Note: the PDK is modified. The flow below ran on IHP SG13G2 with a modified .lib file, in which the cells' delays, pin capacitances and power were randomly rescaled. The results are therefore not those of the original IHP SG13G2. The other PDK files (.lef, .gds, wire RC) are unchanged.

`src/rtl/i_fetch_pkg.sv`:
```
// Shared fetch-stage definitions: reset PC default, NOP word, FSM encodings
// and the layout of one instruction-buffer entry.
package i_fetch_pkg;

  localparam logic [31:0] RESET_PC_DEFAULT = 32'h0000_0000;
  localparam logic [31:0] NOP_WORD         = 32'h0000_0000;

  typedef enum logic [1:0] {
    ST_FETCH = 2'd0,
    ST_WAIT  = 2'd1,
    ST_DROP  = 2'd2
  } fetch_state_e;

  typedef struct packed {
    logic [31:0] word;
    logic [31:0] pc;
  } fetch_entry_t;

  function automatic logic [31:0] word_align(input logic [31:0] addr);
    return {addr[31:2], 2'b00};
  endfunction

endpackage

```
`src/rtl/fetch_fifo.sv`:
```
// Synchronous FIFO with single-cycle flush. Pointers carry one extra wrap bit
// so full/empty fall out of a plain compare.
module fetch_fifo #(
  parameter int WIDTH = 64,
  parameter int DEPTH = 2
) (
  input  logic                     clk,
  input  logic                     rst,
  input  logic                     flush_i,
  input  logic                     push_i,
  input  logic [WIDTH-1:0]         data_i,
  input  logic                     pop_i,
  output logic [WIDTH-1:0]         data_o,
  output logic                     empty_o,
  output logic [$clog2(DEPTH):0]   count_o
);

  localparam int AW = $clog2(DEPTH);

  logic [AW:0]      wr_ptr_q, wr_ptr_d;
  logic [AW:0]      rd_ptr_q, rd_ptr_d;
  logic [WIDTH-1:0] mem_q [DEPTH];
  logic             full;
  logic             do_push;
  logic             do_pop;

  assign empty_o = (wr_ptr_q == rd_ptr_q);
  assign full    = (wr_ptr_q[AW] != rd_ptr_q[AW]) &&
                   (wr_ptr_q[AW-1:0] == rd_ptr_q[AW-1:0]);
  assign count_o = wr_ptr_q - rd_ptr_q;
  assign data_o  = mem_q[rd_ptr_q[AW-1:0]];

  // A pop frees the head slot in the same cycle, so a full FIFO still accepts a push.
  assign do_pop  = pop_i && !empty_o;
  assign do_push = push_i && (!full || do_pop);

  always_comb begin
    wr_ptr_d = wr_ptr_q;
    rd_ptr_d = rd_ptr_q;
    if (flush_i) begin
      wr_ptr_d = '0;
      rd_ptr_d = '0;
    end else begin
      if (do_push) wr_ptr_d = wr_ptr_q + (AW+1)'(1);
      if (do_pop)  rd_ptr_d = rd_ptr_q + (AW+1)'(1);
    end
  end

  always_ff @(posedge clk) begin
    if (rst) begin
      wr_ptr_q <= '0;
      rd_ptr_q <= '0;
    end else begin
      wr_ptr_q <= wr_ptr_d;
      rd_ptr_q <= rd_ptr_d;
    end
  end

  always_ff @(posedge clk) begin
    if (rst) begin
      for (int i = 0; i < DEPTH; i++) mem_q[i] <= '0;
    end else if (do_push && !flush_i) begin
      mem_q[wr_ptr_q[AW-1:0]] <= data_i;
    end
  end

endmodule

```
`src/rtl/i_fetch.sv`:
```
// Instruction fetch: owns the PC, keeps one imem read outstanding at most,
// buffers returned words with their PC and hands them to decode.
//
// state    | meaning
// ---------+---------------------------------------------------------------
// ST_FETCH | idle; issue a request once the buffer has room
// ST_WAIT  | request outstanding; on ack push word, chain next if room left
// ST_DROP  | redirected while outstanding; wait for ack and discard it
module i_fetch
  import i_fetch_pkg::*;
#(
  parameter logic [31:0] RESET_PC   = RESET_PC_DEFAULT,
  parameter int          FIFO_DEPTH = 2
) (
  input  logic        clk,
  input  logic        rst,
  output logic        imem_req,
  output logic [31:0] imem_addr,
  input  logic        imem_ack,
  input  logic [31:0] imem_rdata,
  input  logic        redirect_valid,
  input  logic [31:0] redirect_pc,
  output logic        instr_valid,
  input  logic        instr_ready,
  output logic [31:0] instruction,
  output logic [31:0] instr_pc
);

  localparam int CW = $clog2(FIFO_DEPTH) + 1;

  fetch_state_e state_q, state_d;
  logic [31:0]  pc_q, pc_d;
  logic [31:0]  addr_q, addr_d;
  logic         req_q, req_d;

  logic         fifo_push;
  logic         fifo_flush;
  logic         fifo_empty;
  logic [CW-1:0] fifo_count;
  fetch_entry_t fifo_wdata;
  fetch_entry_t fifo_head;
  logic         pop;
  logic [CW:0]  count_after;

  assign imem_req    = req_q;
  assign imem_addr   = addr_q;
  assign instr_valid = !fifo_empty;
  assign instruction = instr_valid ? fifo_head.word : NOP_WORD;
  assign instr_pc    = instr_valid ? fifo_head.pc   : 32'h0;

  assign pop         = instr_valid && instr_ready;
  assign count_after = {1'b0, fifo_count} + (CW+1)'(1) - {{CW{1'b0}}, pop};
  assign fifo_wdata  = '{word: imem_rdata, pc: addr_q};

  always_comb begin
    state_d    = state_q;
    pc_d       = pc_q;
    addr_d     = addr_q;
    req_d      = req_q;
    fifo_push  = 1'b0;
    fifo_flush = 1'b0;

    unique case (state_q)
      ST_FETCH: begin
        // A redirect this cycle makes pc_q stale, so hold off one cycle.
        if (!redirect_valid && (fifo_count < CW'(FIFO_DEPTH))) begin
          req_d   = 1'b1;
          addr_d  = pc_q;
          state_d = ST_WAIT;
        end
      end
      ST_WAIT: begin
        if (imem_ack) begin
          if (redirect_valid) begin
            req_d   = 1'b0;
            state_d = ST_FETCH;
          end else begin
            fifo_push = 1'b1;
            pc_d      = pc_q + 32'd4;
            if (count_after < (CW+1)'(FIFO_DEPTH)) begin
              addr_d = pc_q + 32'd4;
            end else begin
              req_d   = 1'b0;
              state_d = ST_FETCH;
            end
          end
        end else if (redirect_valid) begin
          state_d = ST_DROP;
        end
      end
      ST_DROP: begin
        if (imem_ack) begin
          req_d   = 1'b0;
          state_d = ST_FETCH;
        end
      end
      default: begin
        req_d   = 1'b0;
        state_d = ST_FETCH;
      end
    endcase

    if (redirect_valid) begin
      fifo_flush = 1'b1;
      pc_d       = word_align(redirect_pc);
    end
  end

  always_ff @(posedge clk) begin
    if (rst) begin
      state_q <= ST_FETCH;
      pc_q    <= RESET_PC;
      addr_q  <= 32'h0;
      req_q   <= 1'b0;
    end else begin
      state_q <= state_d;
      pc_q    <= pc_d;
      addr_q  <= addr_d;
      req_q   <= req_d;
    end
  end

  fetch_fifo #(
    .WIDTH (64),
    .DEPTH (FIFO_DEPTH)
  ) u_fifo (
    .clk     (clk),
    .rst     (rst),
    .flush_i (fifo_flush),
    .push_i  (fifo_push),
    .data_i  (fifo_wdata),
    .pop_i   (instr_ready),
    .data_o  (fifo_head),
    .empty_o (fifo_empty),
    .count_o (fifo_count)
  );

endmodule
```
`config.mk`:
```
export PLATFORM = ihp-sg13g2
export DESIGN_NAME = i_fetch
export DESIGN_NICKNAME = d
export VERILOG_FILES = /design/src/rtl/i_fetch_pkg.sv /design/src/rtl/fetch_fifo.sv /design/src/rtl/i_fetch.sv
export SDC_FILE = /design/constraint.sdc
export NUM_CORES = 1
export LEC_CHECK = 0
export ABC_AREA = 1
export BUFFER_PORTS_ARGS = -buffer_cell sg13g2_buf_4
export CORE_UTILIZATION = 50
export CTS_CLUSTER_SIZE = 8
export DETAILED_ROUTE_END_ITERATION = 6
export LIB_FILES = /design/modified/sg13g2_stdcell_typ_1p20V_25C.lib
export PLACE_DENSITY = 0.73
export RECOVER_POWER = 25
export SETUP_SLACK_MARGIN = 0.15
export SLEW_MARGIN = 20
export SYNTH_ARGS = -nofsm -noshare
export SYNTH_HDL_FRONTEND = slang
export SYNTH_HIERARCHICAL = 1
export SYNTH_SLANG_ARGS = --single-unit
```
`constraint.sdc`:
```
create_clock -name clk -period 3.2 [get_ports clk]
set_input_delay 0.48 -clock clk [delete_from_list [all_inputs] [get_ports clk]]
set_output_delay 0.48 -clock clk [all_outputs]
set_load 0.01 [all_outputs]
```
`ihp-sg13g2_excerpts/config.mk`:
```
# Excerpt of ihp-sg13g2/config.mk
# A value set with ?= is a default, which the design's own settings replace.
export DONT_USE_CELLS += \
sg13g2_lgcp_1 \
sg13g2_sighold \
sg13g2_slgcp_1 \
sg13g2_dfrbp_2
export IO_PLACER_V ?= Metal2
export IO_PLACER_H ?= Metal3
export CORE_MARGIN ?= 17.5
export PLACE_DENSITY ?= 0.65
export MIN_ROUTING_LAYER    ?= Metal2
export MAX_ROUTING_LAYER    ?= Metal5
```
`ihp-sg13g2_excerpts/tech.lef`:
```
# Excerpt of ihp-sg13g2/lef/sg13g2_tech.lef
LAYER Metal1
  TYPE ROUTING ;
  DIRECTION HORIZONTAL ;
  PITCH 0.42 ;
  WIDTH 0.16 ;
END Metal1
LAYER Metal2
  TYPE ROUTING ;
  DIRECTION VERTICAL ;
  PITCH 0.48 ;
  WIDTH 0.20 ;
END Metal2
LAYER Metal3
  TYPE ROUTING ;
  DIRECTION HORIZONTAL ;
  PITCH 0.42 ;
  WIDTH 0.20 ;
END Metal3
LAYER Metal4
  TYPE ROUTING ;
  DIRECTION VERTICAL ;
  PITCH 0.48 ;
  WIDTH 0.20 ;
END Metal4
LAYER Metal5
  TYPE ROUTING ;
  DIRECTION HORIZONTAL ;
  PITCH 0.42 ;
  WIDTH 0.20 ;
END Metal5
# Excerpt of ihp-sg13g2/lef/sg13g2_stdcell.lef
SITE CoreSite
  CLASS CORE ;
  SIZE 0.48 BY 3.78 ;
END CoreSite
```
`ihp-sg13g2_excerpts/setRC.tcl`:
```
# Excerpt of ihp-sg13g2/setRC.tcl
# kohm/um and pF/um, for estimates until the routed wires are extracted.
set_layer_rc -layer Metal2 -resistance 2.53519E-03 -capacitance 1.69121E-04
set_layer_rc -layer Metal3 -resistance 1.54329E-03 -capacitance 1.82832E-04
set_layer_rc -layer Metal4 -resistance 6.31424E-04 -capacitance 1.66454E-04
set_layer_rc -layer Metal5 -resistance 6.84051E-04 -capacitance 8.57431E-05
set_wire_rc -signal -resistance 2.07259E-03 -capacitance 1.73072E-04
set_wire_rc -clock -resistance 2.48603E-03 -capacitance 1.44812E-04
```
`ihp-sg13g2_excerpts/modified/cells.lib`:
```
/* modified .lib: these are not the original PDK's values */
/* Excerpt of the modified library that the flow read. It holds, for a selection of cell families,
   the type with the most instances after synthesis of run 1. Some cells of the worst setup path
   after synthesis of run 1 are included. Some of that path's arcs have their delay table, with only
   the index points near the path's slews and loads. Where several tables fit an arc's edges, the
   slowest sets its delay; tables that set no delay on this path are left out. The other tables are
   samples, cut to their first index points. Everything else is left out. */
/* /design/modified/sg13g2_stdcell_typ_1p20V_25C.lib (modified) */
library (sg13g2_stdcell_typ_1p20V_25C) {
  delay_model : table_lookup;
  capacitive_load_unit (1,pf);
  leakage_power_unit : "1pW";
  time_unit : "1ns";
  voltage_unit : "1V";
  input_threshold_pct_fall : 50;
  input_threshold_pct_rise : 50;
  nom_voltage : 1.2;
  output_threshold_pct_fall : 50;
  output_threshold_pct_rise : 50;
  slew_lower_threshold_pct_fall : 20;
  slew_lower_threshold_pct_rise : 20;
  slew_upper_threshold_pct_fall : 80;
  slew_upper_threshold_pct_rise : 80;
  power_lut_template (POWER_7x7ds1) {
    variable_1 : input_transition_time;
    variable_2 : total_output_net_capacitance;
  }
  lu_table_template (TIMING_DELAY_7x7ds1) {
    variable_1 : input_net_transition;
    variable_2 : total_output_net_capacitance;
  }
  power_lut_template (passive_POWER_7x1ds1) {
    variable_1 : input_transition_time;
  }
  cell (sg13g2_a21oi_1) {
    area : 9.072;
    cell_leakage_power : 45.7908;
    pin (Y) {
      direction : "output";
      function : "!((A1*A2)+B1)";
      max_capacitance : 0.3;
      timing () {
        related_pin : "A1";
        timing_sense : negative_unate;
        timing_type : combinational;
        cell_rise (TIMING_DELAY_7x7ds1) {
          index_1 ("0.0186, 0.0966, 0.174");
          index_2 ("0.001, 0.0234");
          values ( \
            "0.0544158, 0.207295", \
            "0.0842714, 0.244948", \
            "0.100614, 0.276604" \
          );
        }
      }
    }
    pin (A1) {
      direction : "input";
      capacitance : 0.00226044;
    }
    pin (A2) {
      direction : "input";
      capacitance : 0.00228712;
    }
    pin (B1) {
      direction : "input";
      capacitance : 0.00215872;
    }
  }
  cell (sg13g2_and2_1) {
    area : 9.072;
    cell_leakage_power : 52.2918;
    pin (X) {
      direction : "output";
      function : "(A*B)";
      max_capacitance : 0.3;
      timing () {
        related_pin : "A";
        timing_sense : positive_unate;
        timing_type : combinational;
        cell_rise (TIMING_DELAY_7x7ds1) {
          index_1 ("0.0186, 0.0966, 0.174");
          index_2 ("0.001, 0.0234, 0.039");
          values ( \
            "0.0497231, 0.101311, 0.134089", \
            "0.0738654, 0.126184, 0.158904", \
            "0.0897082, 0.142646, 0.175536" \
          );
        }
      }
    }
    pin (A) {
      direction : "input";
      capacitance : 0.00269511;
    }
    pin (B) {
      direction : "input";
      capacitance : 0.00268829;
    }
  }
  cell (sg13g2_buf_1) {
    area : 7.2576;
    cell_leakage_power : 45.23;
    pin (X) {
      direction : "output";
      function : "A";
      max_capacitance : 0.3;
      timing () {
        related_pin : "A";
        timing_sense : positive_unate;
        timing_type : combinational;
        cell_rise (TIMING_DELAY_7x7ds1) {
          index_1 ("0.0186, 0.0966");
          index_2 ("0.001, 0.0234, 0.039");
          values ( \
            "0.0452278, 0.104937, 0.144591", \
            "0.0755066, 0.135797, 0.175516" \
          );
        }
      }
    }
    pin (A) {
      direction : "input";
      capacitance : 0.00208232;
    }
  }
  cell (sg13g2_dfrbpq_1) {
    area : 48.9888;
    cell_leakage_power : 199.101;
    pin (Q) {
      direction : "output";
      function : "IQ";
      max_capacitance : 0.3;
      timing () {
        related_pin : "CLK";
        timing_sense : non_unate;
        timing_type : rising_edge;
        cell_rise (TIMING_DELAY_7x7ds1) {
          index_1 ("0.0186, 0.0966");
          index_2 ("0.001, 0.0234");
          values ( \
            "0.143807, 0.203832", \
            "0.178372, 0.238926" \
          );
        }
      }
    }
    pin (CLK) {
      direction : "input";
      capacitance : 0.00243732;
      internal_power () {
        rise_power (passive_POWER_7x1ds1) {
          index_1 ("0.0186, 0.0966, 0.174");
          values ( \
            "0.0129248, 0.0124728, 0.0125037" \
          );
        }
      }
    }
    pin (D) {
      direction : "input";
      capacitance : 0.00124927;
    }
    pin (RESET_B) {
      direction : "input";
      capacitance : 0.00447626;
    }
    ff (IQ,IQN) {
      clear : "RESET_B'";
      clocked_on : "CLK";
      next_state : "D";
    }
  }
  cell (sg13g2_inv_1) {
    area : 5.4432;
    cell_leakage_power : 27.7214;
    pin (Y) {
      direction : "output";
      function : "!(A)";
      max_capacitance : 0.3;
      timing () {
        related_pin : "A";
        timing_sense : negative_unate;
        timing_type : combinational;
        cell_rise (TIMING_DELAY_7x7ds1) {
          index_1 ("0.0186, 0.0966, 0.174");
          index_2 ("0.001, 0.0234");
          values ( \
            "0.0207703, 0.0857459", \
            "0.0402317, 0.128653", \
            "0.0499539, 0.16264" \
          );
        }
      }
    }
    pin (A) {
      direction : "input";
      capacitance : 0.00217926;
    }
  }
  cell (sg13g2_mux2_1) {
    area : 18.144;
    cell_leakage_power : 160.12;
    pin (X) {
      direction : "output";
      function : "(!S*A0)+(S*A1)";
      max_capacitance : 0.3;
      timing () {
        related_pin : "A0";
        timing_sense : positive_unate;
        timing_type : combinational;
        cell_rise (TIMING_DELAY_7x7ds1) {
          index_1 ("0.0186, 0.0966, 0.174");
          index_2 ("0.001, 0.0234");
          values ( \
            "0.101091, 0.191455", \
            "0.146533, 0.237323", \
            "0.177456, 0.269389" \
          );
        }
      }
      internal_power () {
        related_pin : "S";
        rise_power (POWER_7x7ds1) {
          index_1 ("0.0186, 0.0966");
          index_2 ("0.001, 0.0234, 0.039");
          values ( \
            "0.0100752, 0.0104977, 0.0105282", \
            "0.00997383, 0.0103749, 0.0104397" \
          );
        }
      }
    }
    pin (A0) {
      direction : "input";
      capacitance : 0.00230786;
    }
    pin (A1) {
      direction : "input";
      capacitance : 0.00239423;
    }
    pin (S) {
      direction : "input";
      capacitance : 0.00419176;
    }
  }
  cell (sg13g2_nand2_1) {
    area : 7.2576;
    cell_leakage_power : 49.5598;
    pin (Y) {
      direction : "output";
      function : "!(A*B)";
      max_capacitance : 0.3;
      internal_power () {
        related_pin : "B";
        rise_power (POWER_7x7ds1) {
          index_1 ("0.0186, 0.0966");
          index_2 ("0.001, 0.0234");
          values ( \
            "0.00216751, 0.00233145", \
            "0.001998, 0.00218019" \
          );
        }
      }
    }
    pin (A) {
      direction : "input";
      capacitance : 0.00303023;
    }
    pin (B) {
      direction : "input";
      capacitance : 0.00312703;
    }
  }
  cell (sg13g2_nand4_1) {
    area : 10.8864;
    pin (Y) {
      direction : "output";
      function : "!(A*B*C*D)";
      max_capacitance : 0.3;
      timing () {
        related_pin : "A";
        timing_sense : negative_unate;
        timing_type : combinational;
        cell_fall (TIMING_DELAY_7x7ds1) {
          index_1 ("0.0186, 0.0966, 0.174, 0.3294");
          index_2 ("0.001, 0.0234, 0.039");
          values ( \
            "0.0479994, 0.198416, 0.301321", \
            "0.0699584, 0.226381, 0.329671", \
            "0.0854305, 0.254306, 0.358246", \
            "0.107575, 0.304772, 0.413883" \
          );
        }
      }
    }
    pin (A) {
      direction : "input";
      capacitance : 0.00301458;
    }
    pin (B) {
      direction : "input";
      capacitance : 0.00316086;
    }
    pin (C) {
      direction : "input";
      capacitance : 0.00318052;
    }
    pin (D) {
      direction : "input";
      capacitance : 0.00314931;
    }
  }
  cell (sg13g2_nor2_1) {
    area : 7.2576;
    cell_leakage_power : 36.4863;
    pin (Y) {
      direction : "output";
      function : "!(A+B)";
      max_capacitance : 0.3;
    }
    pin (A) {
      direction : "input";
      capacitance : 0.00240214;
    }
    pin (B) {
      direction : "input";
      capacitance : 0.00230606;
    }
  }
  cell (sg13g2_nor2b_2) {
    area : 12.7008;
    pin (Y) {
      direction : "output";
      function : "!(A+!B_N)";
      max_capacitance : 0.6;
      timing () {
        related_pin : "A";
        timing_sense : negative_unate;
        timing_type : combinational;
        cell_rise (TIMING_DELAY_7x7ds1) {
          index_1 ("0.0186, 0.0966");
          index_2 ("0.001, 0.0468");
          values ( \
            "0.0282641, 0.153565", \
            "0.0472009, 0.186064" \
          );
        }
      }
    }
    pin (A) {
      direction : "input";
      capacitance : 0.0044806;
    }
    pin (B_N) {
      direction : "input";
      capacitance : 0.00211757;
    }
  }
  cell (sg13g2_o21ai_1) {
    area : 9.072;
    cell_leakage_power : 59.5208;
    pin (Y) {
      direction : "output";
      function : "!((A1+A2)*B1)";
      max_capacitance : 0.3;
      timing () {
        related_pin : "A1";
        timing_sense : negative_unate;
        timing_type : combinational;
        cell_rise (TIMING_DELAY_7x7ds1) {
          index_1 ("0.0186, 0.0966, 0.174");
          index_2 ("0.001, 0.0234");
          values ( \
            "0.0621626, 0.207973", \
            "0.0886739, 0.23811", \
            "0.105912, 0.263901" \
          );
        }
      }
    }
    pin (A1) {
      direction : "input";
      capacitance : 0.00310183;
    }
    pin (A2) {
      direction : "input";
      capacitance : 0.00307335;
    }
    pin (B1) {
      direction : "input";
      capacitance : 0.00295286;
    }
  }
  cell (sg13g2_tiehi) {
    area : 7.2576;
    cell_leakage_power : 36.001;
    pin (L_HI) {
      direction : "output";
      function : "1";
    }
  }
  cell (sg13g2_xnor2_1) {
    area : 14.5152;
    cell_leakage_power : 132.442;
    pin (Y) {
      direction : "output";
      function : "!(A^B)";
      max_capacitance : 0.3;
      timing () {
        related_pin : "B";
        timing_sense : positive_unate;
        timing_type : combinational;
        when : "A";
        cell_fall (TIMING_DELAY_7x7ds1) {
          index_1 ("0.0186, 0.0966");
          index_2 ("0.001, 0.0234");
          values ( \
            "0.0503579, 0.114233", \
            "0.0727706, 0.138335" \
          );
        }
      }
    }
    pin (A) {
      direction : "input";
      capacitance : 0.00483474;
    }
    pin (B) {
      direction : "input";
      capacitance : 0.00437595;
    }
  }
}
```
Results with the modified .lib:
# After elaboration in Yosys (flattened, before gate mapping)
# Memory sizes are Yosys's and may differ from the RTL's. A register that Yosys moved wholly into a read port is not among the register bits.
# Index checks and enable logic that the tools add are counted.
# totals
latch_bits,0
ram_bits,128
mem_bits_ro,0
input_bits,69
regBits,71
n_memories,1
# op_classes
eq_ne,12
muxes,37
order_cmp,2
div_mod_pow,0
n_reduce_logical,22
shifts,0
n_bitwise,0
n_mul,0
addsub,6
# memory_table
memory,depth,word_bits,read_ports,rd_clocked_by_memory_dff,wr,line,rtl
u_fifo.mem_q,2,64,1,1,2,fetch_fifo.sv:22,logic [WIDTH-1:0] mem_q [DEPTH];
# ops
op,count
$mux 32,9
$mux 64,1
$pmux 32 s2,1
$reduce_or 64->1,1
$add 32x3->32 const B,1
$mux 1,18
$mux 2,6
$ne 2x2->1 const B,5
$reduce_and 4->1,2
$ne 3x3->1 const B,2
$pmux 2 s3,1
$reduce_bool 2->1,3
$logic_and 1x1->1,5
$reduce_and 5->1,1
$add 2x1->2 const B,2
$logic_not 1->1,4
$reduce_and 2->1,2
$reduce_or 2->1,2
$add 2x1->3 const B,1
$lt 3x2->1 const B,1
$pmux 1 s3,1
$sub 3x1->3,1
$eq 2x1->1 const B,1
$eq 2x2->1,1
other kinds (7),7

# Longest topological paths before layout
# Gate-level depths: netlist of run 1.
# depth
ltp_word,11
ltp_mapped,16

# Modules after synthesis
# Netlist of run 1, hierarchy kept.
# by_module_without_submodules
mod,cells_per_inst,n_inst,area_each_um2,seq_area_each_um2
fetch_fifo,664,1,11973.2,6515.5
i_fetch,500,1,7120.6,3086.3

# Least setup slack after synthesis of run 1
# No wires, ideal clock.
# synth_path
path_kind,register to register
startpoint,register pc_q[2]
endpoint,"register addr_q[29], in the netlist imem_addr[29]"
stages_incl_launch_ff,17
period_less_slack_ns,1.892
slack_ns,1.308
arrival_time_ns,1.784
required_time_ns,3.092
path_cell_list,dfrbpq_1 > nand2_2 > nor3_2 > nand4_1 > nor3_2 > nand4_1 > nor3_2 > nand4_1 > nor3_2 > nand4_1 > nor3_2 > nand4_1 > xnor2_1 > nor2b_2 > nor2b_2 > nor2b_2 > nor2b_2
# synth_between
elab_chain_cells,5
# synth_rtl
element,line,rtl
from (decl),i_fetch.sv:32,"logic [31:0] pc_q, pc_d;"
from (signal assigned),i_fetch.sv:117,pc_q <= pc_d;
$add 32x3->32,i_fetch.sv:81,addr_d = pc_q + 32'd4;
$mux 32,i_fetch.sv:80,if (count_after < (CW+1)'(FIFO_DEPTH)) begin
$mux 32,i_fetch.sv:74,if (redirect_valid) begin
$mux 32,i_fetch.sv:73,if (imem_ack) begin
$pmux 32 s2,i_fetch.sv:63,unique case (state_q)
to (signal assigned),i_fetch.sv:118,addr_q <= addr_d;
to (decl),i_fetch.sv:33,"logic [31:0] addr_q, addr_d;"
# No other way between the ends. The select of a mux whose other input is x is not followed.
# A chain may end at the register's enable or synchronous reset.

# Final worst setup path of run 1
# layout_path
startpoint,register pc_q[2]
endpoint,"register addr_q[30], in the netlist imem_addr[30]"
# The elaborated chain is that of the path after synthesis.

# Cells and area after synthesis of run 1, for the excerpt's cell types
# synth_cells_by_type
lib_cell,count,area_um2
nand2_1,231,1676.5
dfrbpq_1,196,9601.8
nor2_1,72,522.5
mux2_1,64,1161.2
a21oi_1,47,426.4
buf_1,45,326.6
inv_1,44,239.5
xnor2_1,28,406.4
o21ai_1,21,190.5
nor2b_2,8,101.6
nand4_1,8,87.1
and2_1,5,45.4
tiehi,2,14.5
other types (19),393,4293.7
total,1164,19093.8

# Slew, load and delay along the worst setup path after synthesis of run 1
# No wires, ideal clock.
# synth_launch
path_kind,register to register
launch_clk_at_ns,0.0000
# synth_arcs
lib_cell,pins,edges,input_transition_ns,load_cap_pF,arc_delay_ns
dfrbpq_1,CLK to Q,rise to rise,0.0000,0.0213,0.1898
nand2_2,A to Y,rise to fall,0.0873,0.0115,0.0617
nor3_2,C to Y,fall to rise,0.0483,0.0129,0.1008
nand4_1,A to Y,rise to fall,0.1097,0.0142,0.1657
nor3_2,C to Y,fall to rise,0.1636,0.0151,0.1398
nand4_1,A to Y,rise to fall,0.1353,0.0109,0.1494
nor3_2,C to Y,fall to rise,0.1395,0.0105,0.1137
nand4_1,A to Y,rise to fall,0.1083,0.0109,0.1421
nor3_2,C to Y,fall to rise,0.1362,0.0101,0.1114
nand4_1,A to Y,rise to fall,0.1059,0.0151,0.1712
nor3_2,C to Y,fall to rise,0.1710,0.0105,0.1202
nand4_1,A to Y,rise to fall,0.1122,0.0044,0.0969
xnor2_1,B to Y,fall to fall,0.0828,0.0073,0.0873
nor2b_2,A to Y,fall to rise,0.0454,0.0046,0.0450
nor2b_2,A to Y,rise to fall,0.0387,0.0044,0.0273
nor2b_2,A to Y,fall to rise,0.0234,0.0046,0.0394
nor2b_2,A to Y,rise to fall,0.0352,0.0013,0.0226
# synth_path_end
arrival_time_ns,1.7840
required_time_ns,3.0921
slack_ns,1.3080

Results with the modified .lib:
==> metrics.md, run 1 <==
| Metric | Value |
|---|---|
| Result of the run | finished, violations left |
| Violated checks | fanout limit |
| Worst Path Max Fanout | 5 |
| Crit Path Category | register to register |
| Initial standard-cell utilization of the core | 0.5083 |
| Compound-gate portion of the synthesized area | 0.06542 |
| Kind of launch point of the worst setup path | register |
| Total of max-cap violations | 0 |
| Largest vdd supply drop | about 3.4 mV |
| Wire length per cell | 23.17 um |
| Number of vias in the routed layout | 8,591 |
| Simple-gate area share of the yosys netlist | 0.2769 |
| Count of port buffers added during placement | 162 |
| Overall die width | 230.4 um |
| Cell type with the highest aggregate area in the netlist | dfrbpq_1 |
| Per-instance average area after synthesis | 16.40 sq um |
| Highest clock rate | about 0.38 GHz |
| Switching part of the total | 0.1375 |
| Synthesis-to-layout area growth | 25.92% |
| Floorplan die area | approximately 53,000 sq um |
| Final critical-path share of the clock period | 0.8281 |
| Clk_skew | a little over 0.006 ns |
| Worst R2R Path Depth | 15 |
| RSZ-0062 raised after global routing | no |
| Final setup viols | 0 |
| Number of nets in the final layout | approximately 1,700 |
| Worst Hold Slack | 0.2494 ns |
| Detailed placement HPWL | 29,430 um |
| TritonCTS clock tree | done |
| Proportion of power drawn by combinational gates | 0.053 |
| Power per cell area | 281.3 nW/um^2 |
| Startpoint of the tightest hold check path | u_fifo/mem_q[0][28] |
| Count of antenna-violating nets left after detailed routing | 0 |
| Crit path time final | 2.650 ns |
| Critical R2R Capture | imem_addr[30] |
| CTS Buf Count | 49 |
| Post-Syn Area | 19,090 sq um |
| Clk pwr share | 0.353 |
| Number of global-route vias before repair | 9,097 |
| Count of yosys warnings during synthesis | 4 |
| Element type at the critical path end | register |
| Relative contribution of sequential cells to total power | 0.594 |
| Boundary pin count | 167 |
| Final hold violation count | 0 |
| Quantity of gates resized following cts | 0 |
| Std-Cell Rows | 51 |
| Htree depth | 5 |
| Final wirelength | ~37,000 um |
| Cell count after synthesis | 1,164 |
| Dominant cells by area after synthesis | dfrbpq_1 (50%), nand2_1 (8.8%), nand3_1 (6.3%), mux2_1 (6.1%), nand2_2 (3.5%) |
| Count of final max-slew check failures | 0 |
| Worst hold path depth | 2 |
| Number of clock sinks | 196 |
| Buffer cell driving the clock tree root | buf_8 |
| Die outline height | 230.4 um |
| RePlAce Congestion | 0.5244 |
| Required time reported for the critical path endpoint | approximately 3.4 ns |
| Placeable core region | 37,570 sq um |
| Tightest Pin Transition | just over 0.4 ns |
| Multi-input gate area | between 8000 and 9000 sq um |
| Ratio of cells with drive above 1 in the final layout | 0.1626 |
| Length of the first detailed-routing pass in iterations | 4 |
| Synth top area share | 0.5029 |
| Violation count after the first detailed-route iteration | 462 |
| Synth cell types | 32 |
| Number of buffers on the longest clock path | 3 |
| Total power after layout | around 6.8 mW |
| Worst-Skew Late Latency | 0.32 ns |
| Parity-gate share of the synthesized area counting xor and xnor cells | 0.02281 |
| Sequential cell area fraction in the yosys report | 0.5029 |
| Number of buffers inserted by hold repair at cts | 0 |
| First-pass GRT wire length | 59,570 um |
| Hold crit path type | register to register |
| Setup slack of the most critical reg-to-reg path | 0.55 ns |
| Clock edge transition at the registers on the reported setup and hold paths | 0.02 ns |
| Tap cells | 0 |
| Largest family of logic cells by synthesized area | simple AND/OR/NAND/NOR gates |
| Number of setup buffers added after CTS | 0 |
| Worst reg2reg path startpoint | pc_q[2] |
| Final Core Density | 0.6400 |
| Sink of the worst hold path | u_fifo/mem_q[0][28] |
| Pin count of the biggest net entering global routing | 17 |
| Worst-case headroom to the max-slew limit | 0.8364 |
| Residual DRC | 0 |
| Filler cell count | 1,950 |
| Via count normalized by instance count | 5.333 |
| Pleak | 556.1 nW |
| Pins over their fanout limit | 1 |
| Setup TNS | 0 ns |
| Ant diodes | 0 |
| Number of antenna violations at the first check in global routing | 0 |
| #FFs+latches synth | 196 |
| Power Internal | 5.834 mW |
| Area taken by flip-flops and latches | 9602 sq um |
| Reported net switching power | 930.4 uW |
| Arrival time of data at the critical path endpoint | 2.86 ns |
| Overall track demand over capacity in global routing | 0.09338 |
| Portion of netlist area occupied by mux cells | 0.06082 |
| Total grt overflow | 0 |
[power by group through the flow]
stage               clock, mW  combinational (mW)  sequential, mW
finish                   2.39               0.359            4.02
global route             2.52               0.397            4.02
CTS                      2.41               0.371            4.02
detailed placement          0               0.369            4.05
global placement            0               0.365            4.05
floorplan                   0               0.236            4.04
[critical path: stages (launching register included)]
cell and delay (ns):
dfrbpq_1 0.22, nand2_1 0.11, nor3_2 0.15, nand4_1 0.19
nor3_1 0.30, nand4_1 0.29, nor3_2 0.17, nand4_1 0.19
nor3_2 0.15, nand4_1 0.23, nor4_2 0.19, nand2_1 0.08
xor2_1 0.10, a21oi_2 0.09, nor2b_1 0.07, nor2_2 0.03
[synthesized netlist by cell type]
cell type,number
buf_1,45
dfrbpq_1,196
nand2_2,62
nor2_1,72
nor3_1,6
tielo,1
mux2_1,64
a22oi_1,25
nor2_2,4
a21oi_1,47
nor4_2,1
nand3_1,133
inv_1,44
a21oi_2,4
inv_2,2
a221oi_1,20
nor3_2,5
nor2b_2,8
and2_1,5
nor2b_1,68
a21o_1,1
tiehi,2
xnor2_1,28
nand2b_1,17
buf_2,12
xor2_1,2
nand4_1,8
buf_8,3
buf_4,21
nand2_1,231
buf_16,6
o21ai_1,21
[cells in the final DEF, fill, tap and decap left out, types with 8 or more instances in the layout]
master,synthesis,routed
nand2_1,231,234
dfrbpq_1,196,196
tiehi,2,196
buf_1,45,140
nand3_1,133,133
buf_4,21,130
nor2_1,72,75
nor2b_1,68,68
mux2_1,64,64
nand2_2,62,59
a21oi_1,47,47
inv_1,44,44
buf_8,3,33
xnor2_1,28,28
a22oi_1,25,25
o21ai_1,21,21
a221oi_1,20,20
nand2b_1,17,17
buf_16,6,16
dlygate4sd2_1,0,12
nand4_1,8,8
nor2b_2,8,8
[per-layer routing]
layer / GRT usage / wire [um] / vias to the layer above
Metal1: - / - / 4697
Metal2: 0.2310 / 19990 / 3792
Metal3: 0.1508 / 16860 / 102
Metal4: 0 / 467 / 0
Metal5: 0 / 0 / -
[stage by stage]
| stage | area [sq um] | setup slack, ns | cells |
|---|---|---|---|
| after CTS | 24220 | 0.7414 | 1611 |
| after floorplan | 20540 | 1.308 | 1363 |
| after global placement | 22680 | 0.8586 | 1558 |
| after detailed placement | 22680 | 0.7713 | 1558 |
| final | 24040 | 0.5500 | 1611 |
| after global routing | 24040 | 0.3188 | 1611 |
[how the worst max path moves through the flow]
stage,start,endpoint,slack [ns],cells after the start
after floorplan,pc_q[2],imem_addr[29],1.31,16
after global placement,pc_q[2],imem_addr[30],0.86,15
after detailed placement,pc_q[2],imem_addr[30],0.77,15
after CTS,pc_q[2],imem_addr[30],0.74,15
after global routing,pc_q[2],imem_addr[29],0.32,16
final,pc_q[2],imem_addr[30],0.55,15
[cell type report]
cell class              count  share of cell area
clock buffers              53             0.06407
inverters                  46             0.01056
multi-input cells         832              0.3371
flip-flops and latches    196              0.3993
tie cells                 202             0.06097
repair buffers            282              0.1280
[logic make-up after synthesis]
kind of cell / count (synthesis)
and+or+nand+nor: 620
xor gates and xnor gates: 30
muxes: 64
other: 3
AOI/OAI and AO/OA: 118
DFF: 196
buffers and inverters: 133
[sequential cells by signal (all words and copies together), names as in the netlist, named ones only]
| name | count |
|---|---|
| u_fifo/wr_ptr_q | 2 |
| pc_q | 30 |
| state_q | 2 |
| u_fifo/rd_ptr_q | 2 |
| u_fifo/mem_q | 128 |
| imem_req | 1 |
| imem_addr | 30 |
Note: power is estimated with default switching activity, not from simulation.
==> run 2, diff against run 1 <==
==> constraint.sdc (replaced) <==
create_clock -name clk -period 2.65 [get_ports clk]
set_input_delay 0.3975 -clock clk [delete_from_list [all_inputs] [get_ports clk]]
set_output_delay 0.3975 -clock clk [all_outputs]
set_load 0.01 [all_outputs]
Results with the modified .lib:
==> run 2 against run 1 <==
  * The run still ends with fanout limit unresolved
  * Sequential power is 21% higher
  * Combinational power is 21% higher
  * Utilization is 0.13 points higher
  * Power is 21% higher
  * Count of clock-buffer cells in the layout stayed put
  * Fmax is 18% higher
  * Register-to-register slack worse by 0.15 ns
  * Sequential share of layout area is 0.081 points lower
  * Global-route usage hardly changed
  * First-iteration DRC count is 11% lower
  * Design area is 0.20% higher
  * Cell count is 0.37% higher
  * Critical endpoint is now imem_addr[28]
  * Largest power group unchanged
  * Highest routed layer is now Metal5
==> metrics.md, run 2 (same netlist as run 1, synthesis figures left out) <==
| Metric | Value |
|---|---|
| Most common cell after layout, fill and taps aside | nand2_1 |
| Std-Cell Rows | 51 |
| Setup slack of the most critical reg-to-reg path | 0.40 ns |
| Wire length per cell | approximately 23 um |
| Via count normalized by instance count | 5.346 |
| Worst Hold Slack | about 0.23 ns |
| Number of buffers on the longest clock path | 3 |
| Worst Path Max Fanout | 5 |
| Result of the run | finished, violations left |
| Highest clock rate | approximately 0.44 GHz |
| Number of antenna violations at the first check in global routing | 0 |
| Worst-Skew Late Latency | 0.32 ns |
| Pleak | 554.2 nW |
| Floorplan die area | 53,090 sq um |
| Fin cells | 1,617 |
| Initial standard-cell utilization of the core | 0.5083 |
| Worst reg2reg path startpoint | pc_q[2] |
| Filler cell count | 1,962 |
| Required time reported for the critical path endpoint | 2.85 ns |
| Worst R2R Path Depth | 16 |
| Worst path cell trace | nand2_1 -> nor3_2 -> nand4_1 -> nor3_2 -> nand4_1 -> nor3_2 -> nand4_1 -> nor3_2 -> nand4_1 -> buf_4 -> nor4_2 -> nand2_1 -> xnor2_1 -> nand2_1 -> nand2_1 -> a21oi_2 |
| Crit path buffers/inverters | 1 |
| Top library cells by usage in the layout, fill and taps aside | nand2_1 (239), dfrbpq_1 (196), tiehi (196) |
| Number of buffers inserted by hold repair at cts | 0 |
| Post-Place Cells | 1,563 |
| Library cell contributing the largest single delay on the critical path | dfrbpq_1 |
| Setup TNS | 0 ns |
| Length of the first detailed-routing pass in iterations | 4 |
| Ratio of cells with drive above 1 in the final layout | 0.1608 |
| Synthesis-to-layout area growth | 26.18% |
| Worst-case headroom to the max-slew limit | 0.8210 |
| Tap cells | 0 |
| Power per cell area | 338.7 nW/um^2 |
| Largest Register | u_fifo/mem_q |
| Startpoint of the tightest hold check path | imem_rdata[22] |
| Overall track demand over capacity in global routing | 0.09348 |
| First-pass GRT wire length | 59,730 um |
| Cell family with the largest share of critical-path delay | simple AND/OR/NAND/NOR gates |
| Final setup viols | 0 |
| Number of nets in the final layout | 1,684 |
| Hold crit path type | input port to register |
| Count of port buffers added during placement | 162 |
| Crit Path Category | register to register |
| Number of clock sinks | 196 |
| Clock edge transition at the registers on the reported setup and hold paths | 0.03 ns |
| TritonCTS clock tree | done |
| Largest vdd supply drop | 8.782 mV |
| Detailed placement HPWL | about 29,000 um |
| Pin count of the biggest net entering global routing | 17 |
| Pins over their fanout limit | 1 |
| Total of max-cap violations | 0 |
| CTS Buf Count | 49 |
| Kind of launch point of the worst setup path | register |
| Buffer cell driving the clock tree root | buf_8 |
| RePlAce Congestion | 0.5219 |
| Overall die width | 230.4 um |
| Crit path time final | between 2 and 2.5 ns |
| Tightest Pin Transition | approximately 0.45 ns |
| Violated checks | fanout limit |
| Violation count after the first detailed-route iteration | 412 |
| Sink of the worst hold path | u_fifo/mem_q[0][54] |
| Worst Setup Slack, final | 0.3967 ns |
| Worst slack after detailed placement | around 0.37 ns |
| Final wirelength | 37,370 um |
| Placeable core region | approximately 38,000 sq um |
| Element type at the critical path end | register |
| Residual DRC | 0 |
| Largest register FFs | 128 |
| Arrival time of data at the critical path endpoint | 2.45 ns |
| Clk_skew | approximately 0.0046 ns |
| Ant diodes | 0 |
| Number of global-route vias before repair | 9,169 |
| Slowest stage delay, CP | 0.22 ns |
| RSZ-0062 raised after global routing | no |
| Final critical-path share of the clock period | 0.8503 |
| Number of vias in the routed layout | just under 9,000 |
| Total grt overflow | 0 |
| Boundary pin count | 167 |
| Worst hold path depth | 3 |
| Count of final max-slew check failures | 0 |
| Critical R2R Capture | imem_addr[28] |
| Wire length on Metal3 | 17,000 um |
| Metal4 layer wire length in the routed design | 742 um |
| Htree depth | 5 |
| Final hold violation count | 0 |
| Metal2 Routed Length | 19,610 um |
| Count of antenna-violating nets left after detailed routing | 0 |
| Die outline height | 230.4 um |
[run 2: metrics by stage]
stage	area, sq um	power [mW]	utilization
after CTS	24260	8.216	0.6457
after global placement	22720	5.333	0.6047
after floorplan	20540	5.164	-
final	24090	8.161	0.6413
after global routing	24090	8.379	0.6413
after detailed placement	22720	5.340	0.6047
[run 2: repair_timing]
item,CTS,global route
setup buffers,0,1
gates resized for setup,0,0
setup endpoints to repair,0,9
[run 2: per-layer routing]
metal,track usage,part of all wire,vias to the layer above
Metal3,0.1513,0.45,121
Metal4,0.0008964,0.020,4
Metal2,0.2299,0.52,3821
Metal1,-,-,4698
Metal5,0,0.00037,-
[run 2: power by group]
part	internal [mW]	total (mW)	switching, mW
clock	2.03	2.87	0.839
sequential	4.80	4.85	0.0481
combinational	0.207	0.436	0.229
total	7.04	8.16	1.12
[run 2: layout make-up]
| type | instances | area, sq um | area share |
|---|---|---|---|
| sequential | 196 | 9602 | 0.3985 |
| multi-input combinational | 832 | 8094 | 0.3359 |
| timing repair buffer | 288 | 3137 | 0.1302 |
| clock buffer | 53 | 1540 | 0.06394 |
| tie | 202 | 1466 | 0.06085 |
| inverter | 46 | 254.0 | 0.01054 |
[run 2: how the worst max path moves through the flow]
| stage | start | end | slack (ns) | depth (start not counted) |
|---|---|---|---|---|
| floorplan | pc_q[2] | imem_addr[29] | 0.76 | 16 |
| global placement | pc_q[2] | imem_addr[30] | 0.44 | 15 |
| detailed placement | pc_q[2] | imem_addr[31] | 0.37 | 16 |
| CTS | pc_q[2] | imem_addr[28] | 0.33 | 15 |
| global route | pc_q[2] | imem_addr[30] | 0.15 | 16 |
| finish | pc_q[2] | imem_addr[28] | 0.40 | 16 |
[run 2: tightest hold or removal path, delay by kind of cell]
family	cells	cell delay, ns
and+or+nand+nor	2	0.07
buffers and inverters	1	0.05
==> run 3, diff against run 2 <==
--- a/config.mk
+++ b/config.mk
@@ -5,13 +5,13 @@
 export SDC_FILE = /design/constraint.sdc
 export NUM_CORES = 1
 export LEC_CHECK = 0
-export ABC_AREA = 1
+export ABC_AREA = 0
 export BUFFER_PORTS_ARGS = -buffer_cell sg13g2_buf_4
 export CORE_UTILIZATION = 50
 export CTS_CLUSTER_SIZE = 8
 export DETAILED_ROUTE_END_ITERATION = 6
 export LIB_FILES = /design/modified/sg13g2_stdcell_typ_1p20V_25C.lib
-export PLACE_DENSITY = 0.73
+export PLACE_DENSITY = 0.72
 export RECOVER_POWER = 25
 export SETUP_SLACK_MARGIN = 0.15
 export SLEW_MARGIN = 20
Results with the modified .lib:
==> run 3 against run 2 <==
  * The run still ends with fanout limit unresolved
  * Utilization down 1.9 points
  * Clock power about the same
  * Global-route usage shrank 0.62 points
  * Setup slack better by 0.25 ns
  * Die area increased by 8.2%
  * Power up 0.10%
  * Clock skew up 0.0020 ns
==> metrics.md, run 3 <==
| Metric | Value |
|---|---|
| Result of the run | finished, violations left |
| Violated checks | fanout limit |
| Length of the first detailed-routing pass in iterations | 4 |
| Ratio of cells with drive above 1 in the final layout | 0.1937 |
| Top cells by instance count after synthesis | nor2b_1 (200), dfrbpq_1 (196), mux2_1 (129), nand2_1 (95), a21oi_2 (65) |
| Pins over their fanout limit | 1 |
| Final setup viols | 0 |
| Top library cells by usage in the layout, fill and taps aside | nor2b_1 (200), dfrbpq_1 (196), tiehi (196) |
| RSZ-0062 raised after global routing | no |
| Residual DRC | 0 |
| Die outline height | 239.7 um |
| First-pass GRT wire length | around 60,000 um |
| Power per cell area | 321.4 nW/um^2 |
| Via count normalized by instance count | 5.254 |
| Count of port buffers added during placement | about 160 |
| Setup TNS | 0 ns |
| Synth cell types | 40 |
| Initial standard-cell utilization of the core | 0.5125 |
| Quantity of gates resized following cts | 0 |
| Floorplan die area | 57,440 sq um |
| Overall die width | 239.7 um |
| Overall track demand over capacity in global routing | 0.08730 |
| Final critical-path share of the clock period | 0.7551 |
| Std-Cell Rows | 53 |
| Number of clock sinks | 196 |
| Metal2 Routed Length | 20,580 um |
| Element type at the critical path end | output pin |
| Total of max-cap violations | 0 |
| CTS Buf Count | 49 |
| Buffer cell driving the clock tree root | buf_8 |
| Clock edge transition at the registers on the reported setup and hold paths | 0.03 ns |
| Sequential cell area fraction in the yosys report | 0.4585 |
| Required time reported for the critical path endpoint | 2.25 ns |
| Per-instance average area after synthesis | roughly 18 sq um |
| Crit path top cell by count | buf_1 |
| Placeable core region | 40,870 sq um |
| Post-Syn Area | 20,940 sq um |
| Cell type with the highest aggregate area in the netlist | dfrbpq_1 |
| Worst Hold Slack | around 0.23 ns |
| Worst-Skew Late Latency | 0.32 ns |
| Crit Path Category | register to output pin |
| Count of final max-slew check failures | 0 |
| Worst Setup Slack, final | 0.6490 ns |
| Violation count after the first detailed-route iteration | between 300 and 400 |
| Library cell with the highest instance count after synthesis | nor2b_1 |
| Pleak | 636.4 nW |
| Total power after layout | 8.169 mW |
| Number of setup buffers added after CTS | 0 |
| Largest Register | u_fifo/mem_q |
| Dominant cells by area after synthesis | dfrbpq_1 (46%), mux2_1 (11%), nor2b_1 (8.7%), a21oi_2 (4.5%), nand2_1 (3.3%) |
| Count of antenna-violating nets left after detailed routing | 0 |
| Most used DFF post-synth | dfrbpq_1 |
| Largest vdd supply drop | 7.969 mV |
| Clk_skew | roughly 0.0066 ns |
| Tap cells | 0 |
| Slowest stage delay, CP | 0.29 ns |
| Tightest Pin Transition | 0.4892 ns |
| TritonCTS clock tree | done |
| Most common cell after layout, fill and taps aside | nor2b_1 |
| Htree depth | 5 |
| Largest register FFs | 128 |
| #FFs+latches synth | 196 |
| Detailed placement HPWL | about 29,000 um |
| Arrival time of data at the critical path endpoint | 1.60 ns |
| Wire length on Metal3 | about 17,000 um |
| RePlAce Congestion | 0.5212 |
| Wire length per cell | 23.22 um |
| Crit path time final | around 2 ns |
| Boundary pin count | 167 |
| Pin count of the biggest net entering global routing | 17 |
| Final wirelength | around 37,000 um |
| Worst path cell trace | xor2_1 -> nor2_1 -> buf_1 -> buf_1 -> buf_1 -> nor2b_1 -> buf_4 |
| Synthesis-to-layout area growth | 21.35% |
| Number of antenna violations at the first check in global routing | 0 |
| Kind of launch point of the worst setup path | register |
| Number of vias in the routed layout | 8,464 |
| Highest clock rate | approximately 0.5 GHz |
| Final hold violation count | 0 |
| Library cell contributing the largest single delay on the critical path | nor2_1 |
| Count of yosys warnings during synthesis | 4 |
| Number of global-route vias before repair | 9,239 |
| Number of buffers inserted by hold repair at cts | 0 |
| Total grt overflow | 0 |
| Worst Path Max Fanout | 8 |
| Cell count after synthesis | 1,182 |
| Worst-case headroom to the max-slew limit | 0.8049 |
| Number of buffers on the longest clock path | 3 |
| Number of nets in the final layout | 1,678 |
| Hold crit path type | input port to register |
| Metal4 layer wire length in the routed design | around 170 um |
| Worst slack after detailed placement | 0.7285 ns |
| Ant diodes | 0 |
| Synth top area share | 0.4585 |
## run 3: through the flow
stage | util | cell area (sq um) | std cells
6_report | 0.6218 | 25410 | 1611
5_1_grt | 0.6218 | 25410 | 1611
4_1_cts | 0.6279 | 25660 | 1611
3_5_place_dp | 0.5902 | 24120 | 1558
3_3_place_gp | 0.5902 | 24120 | 1558
2_1_floorplan | - | 22390 | 1381
## run 3: power by group
part | internal, mW | total (mW) | switching, mW
registers | 4.81 | 4.87 | 0.0578
clock network | 2.03 | 2.88 | 0.841
logic | 0.239 | 0.427 | 0.189
total | 7.08 | 8.17 | 1.09
## run 3: worst max-delay path: cells and delay by family (launching register included)
kind                      cells  cell delay (ns)
and+or+nand+nor               2             0.34
xor gates and xnor gates      1             0.09
DFF                           1             0.24
buffers and inverters         4             0.61
## run 3: per-layer routing
metal	share of wire	global-route usage	vias to the layer above
Metal5	0.00024	0	-
Metal2	0.55	0.2165	3689
Metal3	0.44	0.1401	42
Metal4	0.0046	0.0004560	4
Metal1	-	-	4729
## run 3: final timing paths
| check | start | to | slack (ns) | cells past startpoint |
|---|---|---|---|---|
| min | imem_ack | state_q[1] | 0.23 | 2 |
| max | u_fifo/rd_ptr_q[0] | instruction[12] | 0.65 | 7 |
| max reg2reg | state_q[1] | u_fifo/mem_q[0][53] | 0.80 | 8 |
| min reg2reg | u_fifo/mem_q[1][19] | u_fifo/mem_q[1][19] | 0.27 | 2 |
## run 3: cells by family (layout without fill, tap and decap cells)
family / after synthesis / after routing / synth area share
XOR/XNOR: 58 / 58 / 0.04020
multiplexers: 131 / 131 / 0.1137
other: 3 / 202 / 0.001040
AO/OA/AOI/OAI: 175 / 175 / 0.09417
AND/OR/NAND/NOR: 493 / 493 / 0.2146
buffers and inverters: 126 / 356 / 0.07788
flip-flops: 196 / 196 / 0.4585
## run 3: cell type report
type                    count  area, sq um
repair buffers            287         3103
tie cells                 202         1466
flip-flops and latches    196         9602
inverters                  16        88.91
clock buffers              53         1540
fillers                  2137        15460
multi-input cells         857         9614
